===== src/rtl/vga_stream_out.sv =====
// rtl/vga_stream_out.sv - pixel-clock VGA output stage fed by a valid/ready RGB stream
//
// Purpose:
//   Owns the horizontal/vertical raster counters and pulls exactly one pixel
//   from the upstream stream for every visible position, in raster order.
//   All VGA pins are registered, so they reflect the counters one clock later.
//   A visible slot with no valid pixel is shown black, skipped, and recorded
//   in a sticky underflow flag. Timing never stretches.
//
// Ports:
//   clk        in   pixel clock
//   rst        in   asynchronous reset, active-high
//   s_valid    in   input pixel valid
//   s_ready    out  stage accepts a pixel this cycle (visible and out of reset)
//   s_red/grn/blu   in   input colour channels
//   vga_red/grn/blu out  registered colour channels
//   vga_hsync  out  registered horizontal sync
//   vga_vsync  out  registered vertical sync
//   underflow  out  sticky flag: a visible slot arrived with s_valid low

module vga_stream_out #(
    parameter int COLOR_WIDTH = 4,
    parameter int H_VISIBLE   = 640,
    parameter int H_FRONT     = 16,
    parameter int H_SYNC      = 96,
    parameter int H_BACK      = 48,
    parameter bit H_SYNC_POL  = 1'b0,
    parameter int V_VISIBLE   = 480,
    parameter int V_FRONT     = 10,
    parameter int V_SYNC      = 2,
    parameter int V_BACK      = 33,
    parameter bit V_SYNC_POL  = 1'b0
) (
    input  logic                   clk,
    input  logic                   rst,
    input  logic                   s_valid,
    output logic                   s_ready,
    input  logic [COLOR_WIDTH-1:0] s_red,
    input  logic [COLOR_WIDTH-1:0] s_grn,
    input  logic [COLOR_WIDTH-1:0] s_blu,
    output logic [COLOR_WIDTH-1:0] vga_red,
    output logic [COLOR_WIDTH-1:0] vga_grn,
    output logic [COLOR_WIDTH-1:0] vga_blu,
    output logic                   vga_hsync,
    output logic                   vga_vsync,
    output logic                   underflow
);

    localparam int H_TOTAL = H_VISIBLE + H_FRONT + H_SYNC + H_BACK;
    localparam int V_TOTAL = V_VISIBLE + V_FRONT + V_SYNC + V_BACK;
    localparam int HW      = (H_TOTAL > 1) ? $clog2(H_TOTAL) : 1;
    localparam int VW      = (V_TOTAL > 1) ? $clog2(V_TOTAL) : 1;

    localparam logic [HW-1:0] H_LAST = HW'(H_TOTAL - 1);
    localparam logic [VW-1:0] V_LAST = VW'(V_TOTAL - 1);
    localparam logic [HW-1:0] H_VIS  = HW'(H_VISIBLE);
    localparam logic [VW-1:0] V_VIS  = VW'(V_VISIBLE);

    // Sync window bounds are held one bit wider than the counters: with a
    // zero back porch the end of the sync window equals TOTAL, which would
    // not fit in the counter width.
    localparam logic [HW:0] H_SYNC_START = (HW+1)'(H_VISIBLE + H_FRONT);
    localparam logic [HW:0] H_SYNC_END   = (HW+1)'(H_VISIBLE + H_FRONT + H_SYNC);
    localparam logic [VW:0] V_SYNC_START = (VW+1)'(V_VISIBLE + V_FRONT);
    localparam logic [VW:0] V_SYNC_END   = (VW+1)'(V_VISIBLE + V_FRONT + V_SYNC);

    // ------------------------------------------------------------------
    // State
    // ------------------------------------------------------------------
    logic [HW-1:0]          h_cnt_q, h_cnt_d;
    logic [VW-1:0]          v_cnt_q, v_cnt_d;
    logic [COLOR_WIDTH-1:0] red_q, red_d;
    logic [COLOR_WIDTH-1:0] grn_q, grn_d;
    logic [COLOR_WIDTH-1:0] blu_q, blu_d;
    logic                   hsync_q, hsync_d;
    logic                   vsync_q, vsync_d;
    logic                   underflow_q, underflow_d;

    // ------------------------------------------------------------------
    // Raster decode, all from registered counters so the ready path never
    // depends on s_valid.
    // ------------------------------------------------------------------
    logic          h_last;
    logic          v_last;
    logic          visible;
    logic          accept;
    logic          starve;
    logic          h_in_sync;
    logic          v_in_sync;
    logic [HW:0]   h_ext;
    logic [VW:0]   v_ext;

    assign h_last    = (h_cnt_q == H_LAST);
    assign v_last    = (v_cnt_q == V_LAST);
    assign visible   = (h_cnt_q < H_VIS) && (v_cnt_q < V_VIS);
    assign h_ext     = {1'b0, h_cnt_q};
    assign v_ext     = {1'b0, v_cnt_q};
    assign h_in_sync = (h_ext >= H_SYNC_START) && (h_ext < H_SYNC_END);
    assign v_in_sync = (v_ext >= V_SYNC_START) && (v_ext < V_SYNC_END);

    // Pixel is consumed only in visible slots; blanking leaves s_valid
    // untouched so the upstream keeps its next pixel for the next line.
    assign accept    = visible && s_valid;
    assign starve    = visible && !s_valid;

    // While rst is held the counters sit at (0,0), which decodes as visible;
    // gate ready so nothing is consumed during reset.
    assign s_ready   = visible && !rst;

    // ------------------------------------------------------------------
    // Next-state logic
    // ------------------------------------------------------------------
    always_comb begin
        h_cnt_d = h_cnt_q;
        v_cnt_d = v_cnt_q;
        if (h_last) begin
            h_cnt_d = '0;
            if (v_last) begin
                v_cnt_d = '0;
            end else begin
                v_cnt_d = v_cnt_q + VW'(1);
            end
        end else begin
            h_cnt_d = h_cnt_q + HW'(1);
        end
    end

    always_comb begin
        red_d = '0;
        grn_d = '0;
        blu_d = '0;
        if (accept) begin
            red_d = s_red;
            grn_d = s_grn;
            blu_d = s_blu;
        end
        hsync_d     = h_in_sync ? H_SYNC_POL : ~H_SYNC_POL;
        vsync_d     = v_in_sync ? V_SYNC_POL : ~V_SYNC_POL;
        underflow_d = underflow_q || starve;
    end

    // ------------------------------------------------------------------
    // Registers
    // ------------------------------------------------------------------
    always_ff @(posedge clk or posedge rst) begin
        if (rst) begin
            h_cnt_q     <= '0;
            v_cnt_q     <= '0;
            red_q       <= '0;
            grn_q       <= '0;
            blu_q       <= '0;
            hsync_q     <= ~H_SYNC_POL;
            vsync_q     <= ~V_SYNC_POL;
            underflow_q <= 1'b0;
        end else begin
            h_cnt_q     <= h_cnt_d;
            v_cnt_q     <= v_cnt_d;
            red_q       <= red_d;
            grn_q       <= grn_d;
            blu_q       <= blu_d;
            hsync_q     <= hsync_d;
            vsync_q     <= vsync_d;
            underflow_q <= underflow_d;
        end
    end

    assign vga_red   = red_q;
    assign vga_grn   = grn_q;
    assign vga_blu   = blu_q;
    assign vga_hsync = hsync_q;
    assign vga_vsync = vsync_q;
    assign underflow = underflow_q;

endmodule


===== config.mk =====
export PLATFORM = ihp-sg13g2
export DESIGN_NAME = vga_stream_out
export DESIGN_NICKNAME = d
export VERILOG_FILES = /design/src/rtl/vga_stream_out.sv
export SDC_FILE = /design/constraint.sdc
export NUM_CORES = 1
export LEC_CHECK = 0
export ABC_AREA = 1
export ABC_CLOCK_PERIOD_IN_PS = 1380
export BUFFER_PORTS_ARGS = -buffer_cell sg13g2_buf_2
export CAP_MARGIN = 20
export CORE_MARGIN = 20
export CORE_UTILIZATION = 45
export DETAILED_ROUTE_END_ITERATION = 6
export PLACE_DENSITY = 0.8
export SYNTH_ARGS = -nofsm -noshare
export SYNTH_HDL_FRONTEND = slang
export SYNTH_SLANG_ARGS = --single-unit

===== constraint.sdc =====
create_clock -name clk -period 1.38 [get_ports clk]
set_clock_uncertainty 0.2 [all_clocks]
set_input_delay 0.414 -clock clk [delete_from_list [all_inputs] [get_ports clk]]
set_output_delay 0.414 -clock clk [all_outputs]
set_load 0.01 [all_outputs]

**Word-level counts from Yosys, hierarchy flattened**

Index checks and enable logic that the tools add are counted.

- Latch bits: 0
- Memory bits (read-only): 0
- Bits in writable memories: 0
- Input port bits: 15
- Flip-flop bits (word level): 35
- Memories kept: 0
- Word-level logic and storage cells: 34
- Output and inout port bits: 16

- Eq/ne operators: 2
- Shifts and indexed selects: 0
- Order comparisons: 6
- $add $sub $neg: 2
- Div/mod/pow operators: 0
- Bitwise operators: 0
- Multiply operators: 0
- Reductions and logical operators: 9
- Multiplexer cells: 7

Operators by type and width:

| kind | count |
|---|---|
| adder 10 x 1 -> 10 bit (second input constant) | 2 |
| == test 10 bit (second input constant) | 2 |
| less-than comparator 10 bit (second input constant) | 2 |
| less-than comparator 10 x 9 -> 1 bit (second input constant) | 2 |
| two-way mux 10 bit | 2 |
| two-way mux 4 bit | 3 |
| >= comparator 10 bit (second input constant) | 1 |
| >= comparator 10 x 9 -> 1 bit (second input constant) | 1 |
| logical AND 1 bit | 6 |
| logical NOT 1 bit | 2 |
| two-way mux 1 bit | 2 |
| logical OR 1 bit | 1 |

**Depth between registers and ports, before layout**

Gate-level depths: netlist (run 1).

- Depth after elaboration: 4
- Mapped depth: 7
- Gate-level depth less buffers: 7

**Worst setup path after synthesis (run 1)**

OpenSTA, ideal clock, no wires.

- Kind: register to output
- Start: register v_cnt_q[8]
- End: output s_ready
- Arrival: 0.549 ns
- Cell stages (with the launch flop): 6
- Setup slack: 0.217 ns
- Path buffers: 0
- Data required time: 0.766 ns
- Cell sequence: dfrbpq_1 > inv_1 > nor3_1 > nand3_1 > nand2_1 > nor2_1

- Cells in the longest elaborated chain, start to end: 3

RTL lines:

| what | RTL line | RTL |
|---|---|---|
| start: declaration | 71 | `logic [VW-1:0] v_cnt_q, v_cnt_d;` |
| start signal: assignment | 157 | `v_cnt_q <= v_cnt_d;` |
| less-than comparator 10 x 9 -> 1 bit | 95 | `assign visible = (h_cnt_q < H_VIS) && (v_cnt_q < V_VIS);` |
| logical AND 1 bit | 95 |  |
| logical AND 1 bit | 108 | `assign s_ready = visible && !rst;` |
| end: declaration | 37 | `output logic s_ready,` |

No other way between the ends.

**Final worst setup path (run 1)**

- Start: register h_cnt_q[9]
- End: output s_ready

- Cells in the longest elaborated chain, start to end: 3

RTL lines:

| what | RTL line | RTL |
|---|---|---|
| start: declaration | 70 | `logic [HW-1:0] h_cnt_q, h_cnt_d;` |
| start signal: assignment | 156 | `h_cnt_q <= h_cnt_d;` |
| less-than comparator 10 bit | 95 |  |
| logical AND 1 bit | 95 |  |
| logical AND 1 bit | 108 |  |

No other way between the ends.

==> results of run 1 <==
[cell families (layout without fill, tap and decap cells)]
group | after synthesis | count (layout) | share of synthesized area (%)
xor+xnor | 10 | 10 | 5.23
compound gates | 11 | 11 | 3.85
buf+inv | 24 | 90 | 5.75
simple gates | 72 | 72 | 23.4
flops | 35 | 35 | 61.8
[state kept, by name, summed over array words and instances (netlist names)]
signal / cells
h_cnt_q: 10
underflow: 1
v_cnt_q: 10
vga_blu: 4
vga_grn: 4
vga_hsync: 1
vga_red: 4
vga_vsync: 1
[synthesized netlist by cell type]
master	count	area, um^2
nand3_1	12	109
nand4_1	2	21.8
a22oi_1	1	10.8
nand2_1	17	123
nand2b_1	1	9.07
o21ai_1	6	54.4
inv_1	18	98.0
nor3_2	1	16.3
nor4_1	1	10.9
dfrbpq_1	35	1710
and3_1	1	12.7
nor2b_1	15	136
xnor2_1	8	116
xor2_1	2	29.0
buf_8	1	23.6
nor3_1	5	45.4
a21oi_2	1	14.5
nor2_1	7	50.8
nor2b_2	3	38.1
nand2_2	4	43.5
a21oi_1	3	27.2
inv_2	4	29.0
nor2_2	3	32.7
buf_2	1	9.07
[area by class of cell]
type                       instances  share of cell area (%)
clock inverter                     5                   0.803
clock buffer                       9                    3.85
multi-input combinational         93                    27.1
inverter                          22                    3.91
sequential                        35                    50.9
timing repair buffer              54                    13.4
[layer usage]
| metal | track usage (%) | part of all wire (%) | wire length (um) |
|---|---|---|---|
| Metal2 | 13.8 | 61 | 2820 |
| Metal3 | 6.45 | 37 | 1710 |
| Metal4 | 0 | 2.6 | 120 |
| Metal5 | 0 | 0 | 0 |
[power breakdown]
group           total, W  internal [W]  switching [W]
registers        0.00137       0.00137     0.00000228
clock network   0.000477      0.000249       0.000227
logic          0.0000629     0.0000314      0.0000315
total            0.00191       0.00165       0.000261
[path summary, 6_finish.rpt]
| path | start | to | slack, ns | depth (start not counted) |
|---|---|---|---|---|
| hold reg to reg | h_cnt_q[3] | h_cnt_q[3] | 0.09 | 1 |
| min in group asynchronous | rst | underflow | 0.26 | 2 |
| setup reg to reg | h_cnt_q[7] | v_cnt_q[0] | 0.10 | 8 |
| setup / recovery | h_cnt_q[9] | s_ready | -0.07 | 5 |
| max in group asynchronous | rst | vga_grn[2] | 0.43 | 3 |
| hold / removal | h_cnt_q[3] | h_cnt_q[3] | 0.09 | 1 |
[timing repair]
item                       in CTS  in global routing
gates resized for setup        11                  1
gates cloned                    0                  0
setup buffers                   9                  4
setup endpoints to repair       1                  5
pin swaps                       3                  1
[through the flow]
| stage | std cells | total power [W] | hold slack, ns | instance area [um^2] |
|---|---|---|---|---|
| 3_3_place_gp | 191 | 0.00145 | 0.0697 | 3110 |
| 3_5_place_dp | 191 | 0.00145 | 0.0834 | 3110 |
| 5_1_grt | 218 | 0.00198 | 0.105 | 3390 |
| 6_report | 218 | 0.00191 | 0.0937 | 3390 |
| 2_1_floorplan | 152 | 0.00141 | 0.0696 | 2780 |
| 4_1_cts | 214 | 0.00193 | 0.0946 | 3360 |
==> summary.txt, run 1 <==
status: finished with violations
failing checks: setup timing
Hold Buf Count CTS: 0
Reg area: 1730 um^2
Rel. slew slack: 91.1%
core area: 5910 um^2
share of layout cells above drive strength 1: 32.1%
multi-input logic area: 920 um^2
detailed placer's ending HPWL: 3300 um
average wire per standard cell: 21.3 um
Final ANT Viol Nets: 0
Peak VDD IR: 2950 uV
area delta synth->final: 22.2%
clk slew on worst S/H paths: 0.04 ns
global-route wire length before repair: 7240 um
crit path max-delay cell type: dfrbpq_2
GRT Resource Usage Total: 4.82%
Final setup viols: 1
syn nets: 167
number of CTS-inserted buffers: 9
Die Span X: 119 um
DIE AREA: 14100 um^2
most frequent CP cell: nand2_2
nets: 230
Yosys reg bits: 35
arrival time at the worst endpoint: 0.84 ns
part of the cycle the worst path needs: 105%
Final Core Density: 57.3%
Power Density: 564 nW/um^2
critical path class: register to output port
Synth cell types: 24
Post-Synthesis Cells: 152
Leak: 178 nW
Clock Tree Buf Depth: 2
antenna violations before repair: 0
Critical Path Start Type: register
initial core utilization: 46.9%
Ports: 31
final WL: 4640 um
Ant. Diodes: 0
vias in the first global route: 1139
delay-heaviest family, CP: simple AND/OR/NAND/NOR gates
final worst slack: -0.0703 ns
Worst EP required: 0.77 ns
largest net degree at the start of global routing: 9
Place WS: 0.105 ns
number of fill cells: 309
CTS HTree Levels: 3
CP max stage delay: 0.20 ns
Die H: 119 um
Crit. End Element: output port
Root Driver: buf_4
worst path cell trace: nand2_2 > and3_1 > nand2_2 > nor2_2 > buf_2
min cycle time layout: 1.45 ns
synthesized area per cell: 18.3 um^2
most frequent cells in the layout: buf_2, dfrbpq_1, buf_1
Worst-Skew Late Latency: 0.22 ns
TNS Setup: -0.0703 ns
max-fanout violation count: 0
f_max: 0.690 GHz
clock tree sinks: 35
initial drt markers: 76
GPL Wtd Cong: 0.516
GR Overflow Total: 0
post-synthesis cell area: 2780 um^2
sequential element share of the synthesized area: 61.8%
DR DRC count: 0
num tapcells: 0
Worst Hold Class: register to register
CP max FO: 3
Worst-Margin Slew: 0.222 ns
row count: 20
number of synthesis warnings: 1
CTS tree: done
detailed-route via count: 1146
vias per inst: 5.26
commonest non-fill, non-tap cell in the layout: buf_2
RSZ-0062 raised after global routing: yes
I/O Buffers: 30
Pins Over Slew Limit: 0
DR pass1 iterations: 4
Buf+Inv Stages, Crit Path: 1
Max Cap Viol: 0
Final Hold Viols: 0
Power figures use the tool's default switching activity.
==> run 2, diff against run 1 <==
CTS_BUF_LIST = sg13g2_buf_8 sg13g2_buf_16   (was not set)
==> summary.txt, run 2 (same netlist as run 1, synthesis figures left out) <==
arrival time at the worst endpoint: 0.78 ns
Max Cap Viol: 0
GR Overflow Total: 0
clock power share: 34.7%
I/O Buffers: 30
Final ANT Viol Nets: 0
detailed placer's ending HPWL: 3300 um
Min Hold Slack: 0.0897 ns
Die Span X: 119 um
CP max FO: 3
DIE AREA: 14100 um^2
clock tree sinks: 35
Final Hold Viols: 0
commonest non-fill, non-tap cell in the layout: buf_2
worst path cell trace: nand2_2 > and3_1 > nand2_2 > nor2_2 > buf_2
Worst Hold Class: register to register
Rel. slew slack: 91.1%
Leak: 178 nW
initial core utilization: 46.9%
most frequent CP cell: nand2_2
max-fanout violation count: 0
Ant. Diodes: 0
share of layout cells above drive strength 1: 33.8%
row count: 20
wire length on Metal3: 1730 um
f_max: 0.719 GHz
detailed-route via count: 1118
length of routed Metal4 wiring: 49 um
Pins Over Slew Limit: 0
part of the cycle the worst path needs: 101%
Internal Dissipation: 0.00190 W
crit path max-delay cell type: dfrbpq_2
Switching Share: 14.1%
num tapcells: 0
switching pwr: 0.000310 W
DR pass1 iterations: 4
CP max stage delay: 0.20 ns
global-route wire length before repair: 6990 um
Root Driver: buf_8
Sequential Power Share: 62.5%
antenna violations before repair: 0
RSZ-0062 raised after global routing: yes
DR DRC count: 0
most frequent cells in the layout: buf_2, dfrbpq_1, inv_1
Final Core Density: 58.3%
vias per inst: 5.25
final worst slack: -0.0117 ns
Crit. End Element: output port
critical path class: register to output port
Peak VDD IR: 2440 uV
vias in the first global route: 1122
min cycle time layout: 1.39 ns
Critical Path Start Type: register
Worst-Margin Slew: 0.224 ns
area delta synth->final: 24.2%
GRT Resource Usage Total: 4.60%
largest net degree at the start of global routing: 9
status: finished with violations
non-filler cells, final: 213
wl on Metal2: 2770 um
Buf+Inv Stages, Crit Path: 1
Ports: 31
design area: 3450 um^2
clk slew on worst S/H paths: 0.03 ns
Die H: 119 um
Hold Buf Count CTS: 0
Worst EP required: 0.77 ns
total power: 0.00221 W
core area: 5910 um^2
nets: 225
delay-heaviest family, CP: simple AND/OR/NAND/NOR gates
Worst-Skew Late Latency: 0.17 ns
CTS HTree Levels: 3
Final setup viols: 1
Power Density: 640 nW/um^2
initial drt markers: 51
final WL: 4540 um
Top Registers: h_cnt_q (10), v_cnt_q (10)
average wire per standard cell: 21.3 um
Clock Tree Buf Depth: 2
number of CTS-inserted buffers: 9
Comb pwr share: 2.9%
GPL Wtd Cong: 0.516
Area after DPL: 3110 um^2
CTS tree: done
failing checks: setup timing
Post-Place Cells: 191
run 2: area by class of cell:
class                      instances  area, um^2
multi-input combinational         93         924
timing repair buffer              49         425
sequential                        35        1730
clock inverter                     5        27.2
clock buffer                       9         212
inverter                          22         134
fill                             304        2470
run 2: repair_timing:
item,in CTS,in global routing
setup buffers,5,3
pin swaps,2,2
gates resized for setup,12,3
endpoints found under the setup margin,1,5
gates cloned,0,0
run 2: stage by stage:
step	TNS [ns]	worst slack, ns
finish	-0.0117	-0.0117
global route	-0.0608	-0.0608
CTS	0	0.00705
detailed placement	0	0.105
global placement	0	0.137
floorplan	0	0.217
run 2: layer usage:
metal | vias up | track usage, %
Metal5 | - | 0
Metal4 | 2 | 0
Metal3 | 10 | 6.48
Metal2 | 476 | 12.8
Metal1 | 630 | -
run 2: power groups by stage:
| stage | Combinational (W) | Clock (W) | Sequential (W) |
|---|---|---|---|
| 6_report | 0.0000629 | 0.000765 | 0.00138 |
| 5_1_grt | 0.0000683 | 0.000817 | 0.00138 |
| 4_1_cts | 0.0000637 | 0.000775 | 0.00138 |
| 3_5_place_dp | 0.0000633 | 0 | 0.00139 |
| 3_3_place_gp | 0.0000617 | 0 | 0.00139 |
| 2_1_floorplan | 0.0000217 | 0 | 0.00139 |
run 2: tightest hold or removal path, stage by stage (launching register included):
cell	delay, ns
dfrbpq_1	0.18
inv_1	0.03
o21ai_1	0.04
run 2: path summary, 6_finish.rpt:
check / start / endpoint / slack (ns) / cells after the start
hold / removal: underflow / underflow / 0.09 / 2
hold reg to reg: underflow / underflow / 0.09 / 2
max in group asynchronous: rst / vga_grn[1] / 0.38 / 3
min in group asynchronous: rst / underflow / 0.31 / 2
setup / recovery: h_cnt_q[9] / s_ready / -0.01 / 5
setup reg to reg: h_cnt_q[8] / v_cnt_q[5] / 0.09 / 8
==> run 3, diff against run 2 <==
PLACE_DENSITY = 0.74   (was 0.8)
==> summary.txt, run 3 (same netlist as run 1, synthesis figures left out) <==
status: complete, no violations
Pins Over Slew Limit: 0
most frequent cells in the layout: buf_2, dfrbpq_1, buf_1
Metal2 Resource Use GR: 14.9%
Critical Path Start Type: register
vias per inst: 5.32
crit path max-delay cell type: dfrbpq_2
Final setup viols: 0
clk slew on worst S/H paths: 0.03 ns
critical path class: register to output port
CTS tree: done
commonest non-fill, non-tap cell in the layout: buf_2
Worst-Skew Late Latency: 0.17 ns
hold path cells: 2
Worst EP required: 0.77 ns
min cycle time layout: 1.36 ns
row count: 20
GPL Wtd Cong: 0.464
reg2reg path depth: 8
Final Hold Viols: 0
DR pass1 iterations: 4
global-route wire length before repair: 7380 um
largest net degree at the start of global routing: 9
share of layout cells above drive strength 1: 32.4%
Power Density: 629 nW/um^2
Final ANT Viol Nets: 0
GR Util Metal4: 0%
Max Cap Viol: 0
worst hold endpoint: underflow
Metal3 usage: 6.20%
final WL: 4860 um
Rel. slew slack: 91.0%
Die Span X: 119 um
vias in the first global route: 1175
num tapcells: 0
non-filler cells, final: 222
FF-to-FF Start: h_cnt_q[7]
f_max: 0.734 GHz
DR DRC count: 0
part of the cycle the worst path needs: 98.7%
I/O Buffers: 30
R2R Setup Slk: 0.09 ns
Ant. Diodes: 0
final worst slack: 0.0182 ns
Top Registers: h_cnt_q (10), v_cnt_q (10)
GRT Resource Usage Total: 4.97%
average wire per standard cell: 21.9 um
detailed-route via count: 1180
Clock Tree Buf Depth: 2
Leak: 171 nW
GR Overflow Total: 0
DIE AREA: 14100 um^2
Crit. End Element: output port
total power: 0.00220 W
CP max FO: 2
Worst Hold Class: register to register
worst path cell trace: inv_2 > nor3_2 > nand3_1 > nand2_2 > nor2_2 > buf_2
Peak VDD IR: 8380 uV
Final Core Density: 59.2%
number of CTS-inserted buffers: 9
CP max stage delay: 0.18 ns
area delta synth->final: 26.1%
Hold Buf Count CTS: 0
Worst-Margin Slew: 0.227 ns
initial drt markers: 47
initial core utilization: 46.9%
Ports: 31
core area: 5910 um^2
nets: 234
antenna violations before repair: 0
RSZ-0062 raised after global routing: yes
most used routing layer: Metal2
max-fanout violation count: 0
Min Hold Slack: 0.0836 ns
Buf+Inv Stages, Crit Path: 2
Root Driver: buf_8
clock tree sinks: 35
Min-Delay Startpoint: underflow
number of fill cells: 311
Post-Place Cells: 190
CTS HTree Levels: 3
Place WS: 0.0831 ns
arrival time at the worst endpoint: 0.75 ns
detailed placer's ending HPWL: 3590 um
Die H: 119 um
Critical R2R Capture: v_cnt_q[8]
delay-heaviest family, CP: simple AND/OR/NAND/NOR gates
==> run 3: repair_timing <==
| item | in CTS | in global routing |
|---|---|---|
| pin swaps | 2 | 3 |
| setup endpoints to repair | 1 | 17 |
| setup buffers | 9 | 10 |
| gates resized for setup | 10 | 5 |
==> run 3: final cells by class <==
| cell class | instances | area, um^2 | share of cell area, % |
|---|---|---|---|
| Sequential cell | 35 | 1720 | 49.2 |
| Multi-Input combinational cell | 93 | 924 | 26.4 |
| Timing Repair Buffer | 58 | 483 | 13.8 |
| Clock buffer | 9 | 212 | 6.06 |
| Inverter | 22 | 132 | 3.78 |
| Clock inverter | 5 | 27.2 | 0.777 |
==> run 3: power breakdown <==
part           total [W]  internal (W)  switching [W]
sequential       0.00138       0.00138     0.00000251
combinational  0.0000625     0.0000316      0.0000309
clock           0.000762      0.000488       0.000274
total            0.00220       0.00190       0.000307
==> run 3: worst max path at each step <==
| stage | startpoint | slack [ns] | depth (start not counted) | to |
|---|---|---|---|---|
| after floorplan | v_cnt_q[8] | 0.22 | 5 | s_ready |
| after global placement | h_cnt_q[9] | 0.12 | 5 | s_ready |
| after detailed placement | h_cnt_q[0] | 0.08 | 8 | v_cnt_q[9] |
| after CTS | v_cnt_q[6] | 0.002 | 6 | s_ready |
| after global routing | v_cnt_q[8] | -0.02 | 6 | s_ready |
| final | v_cnt_q[8] | 0.02 | 6 | s_ready |
==> run 3: metal layers <==
| metal | vias up | wire, um |
|---|---|---|
| Metal4 | 0 | 114 |
| Metal2 | 501 | 3160 |
| Metal1 | 650 | - |
| Metal5 | - | 0 |
| Metal3 | 29 | 1590 |
==> run 3: through the flow <==
step / TNS, ns / cell area (um^2)
floorplan: 0 / 2780
global placement: 0 / 3090
detailed placement: 0 / 3090
CTS: 0 / 3420
global route: -0.0465 / 3500
finish: 0 / 3500
==> run 3: worst reg2reg max path: stages (launching register included) <==
cell and delay (ns):
dfrbpq_2 0.19, buf_2 0.09, inv_2 0.05, nand3_1 0.09
nor2_2 0.07, nor2b_2 0.15, buf_1 0.11, nand3_1 0.11
xnor2_1 0.12
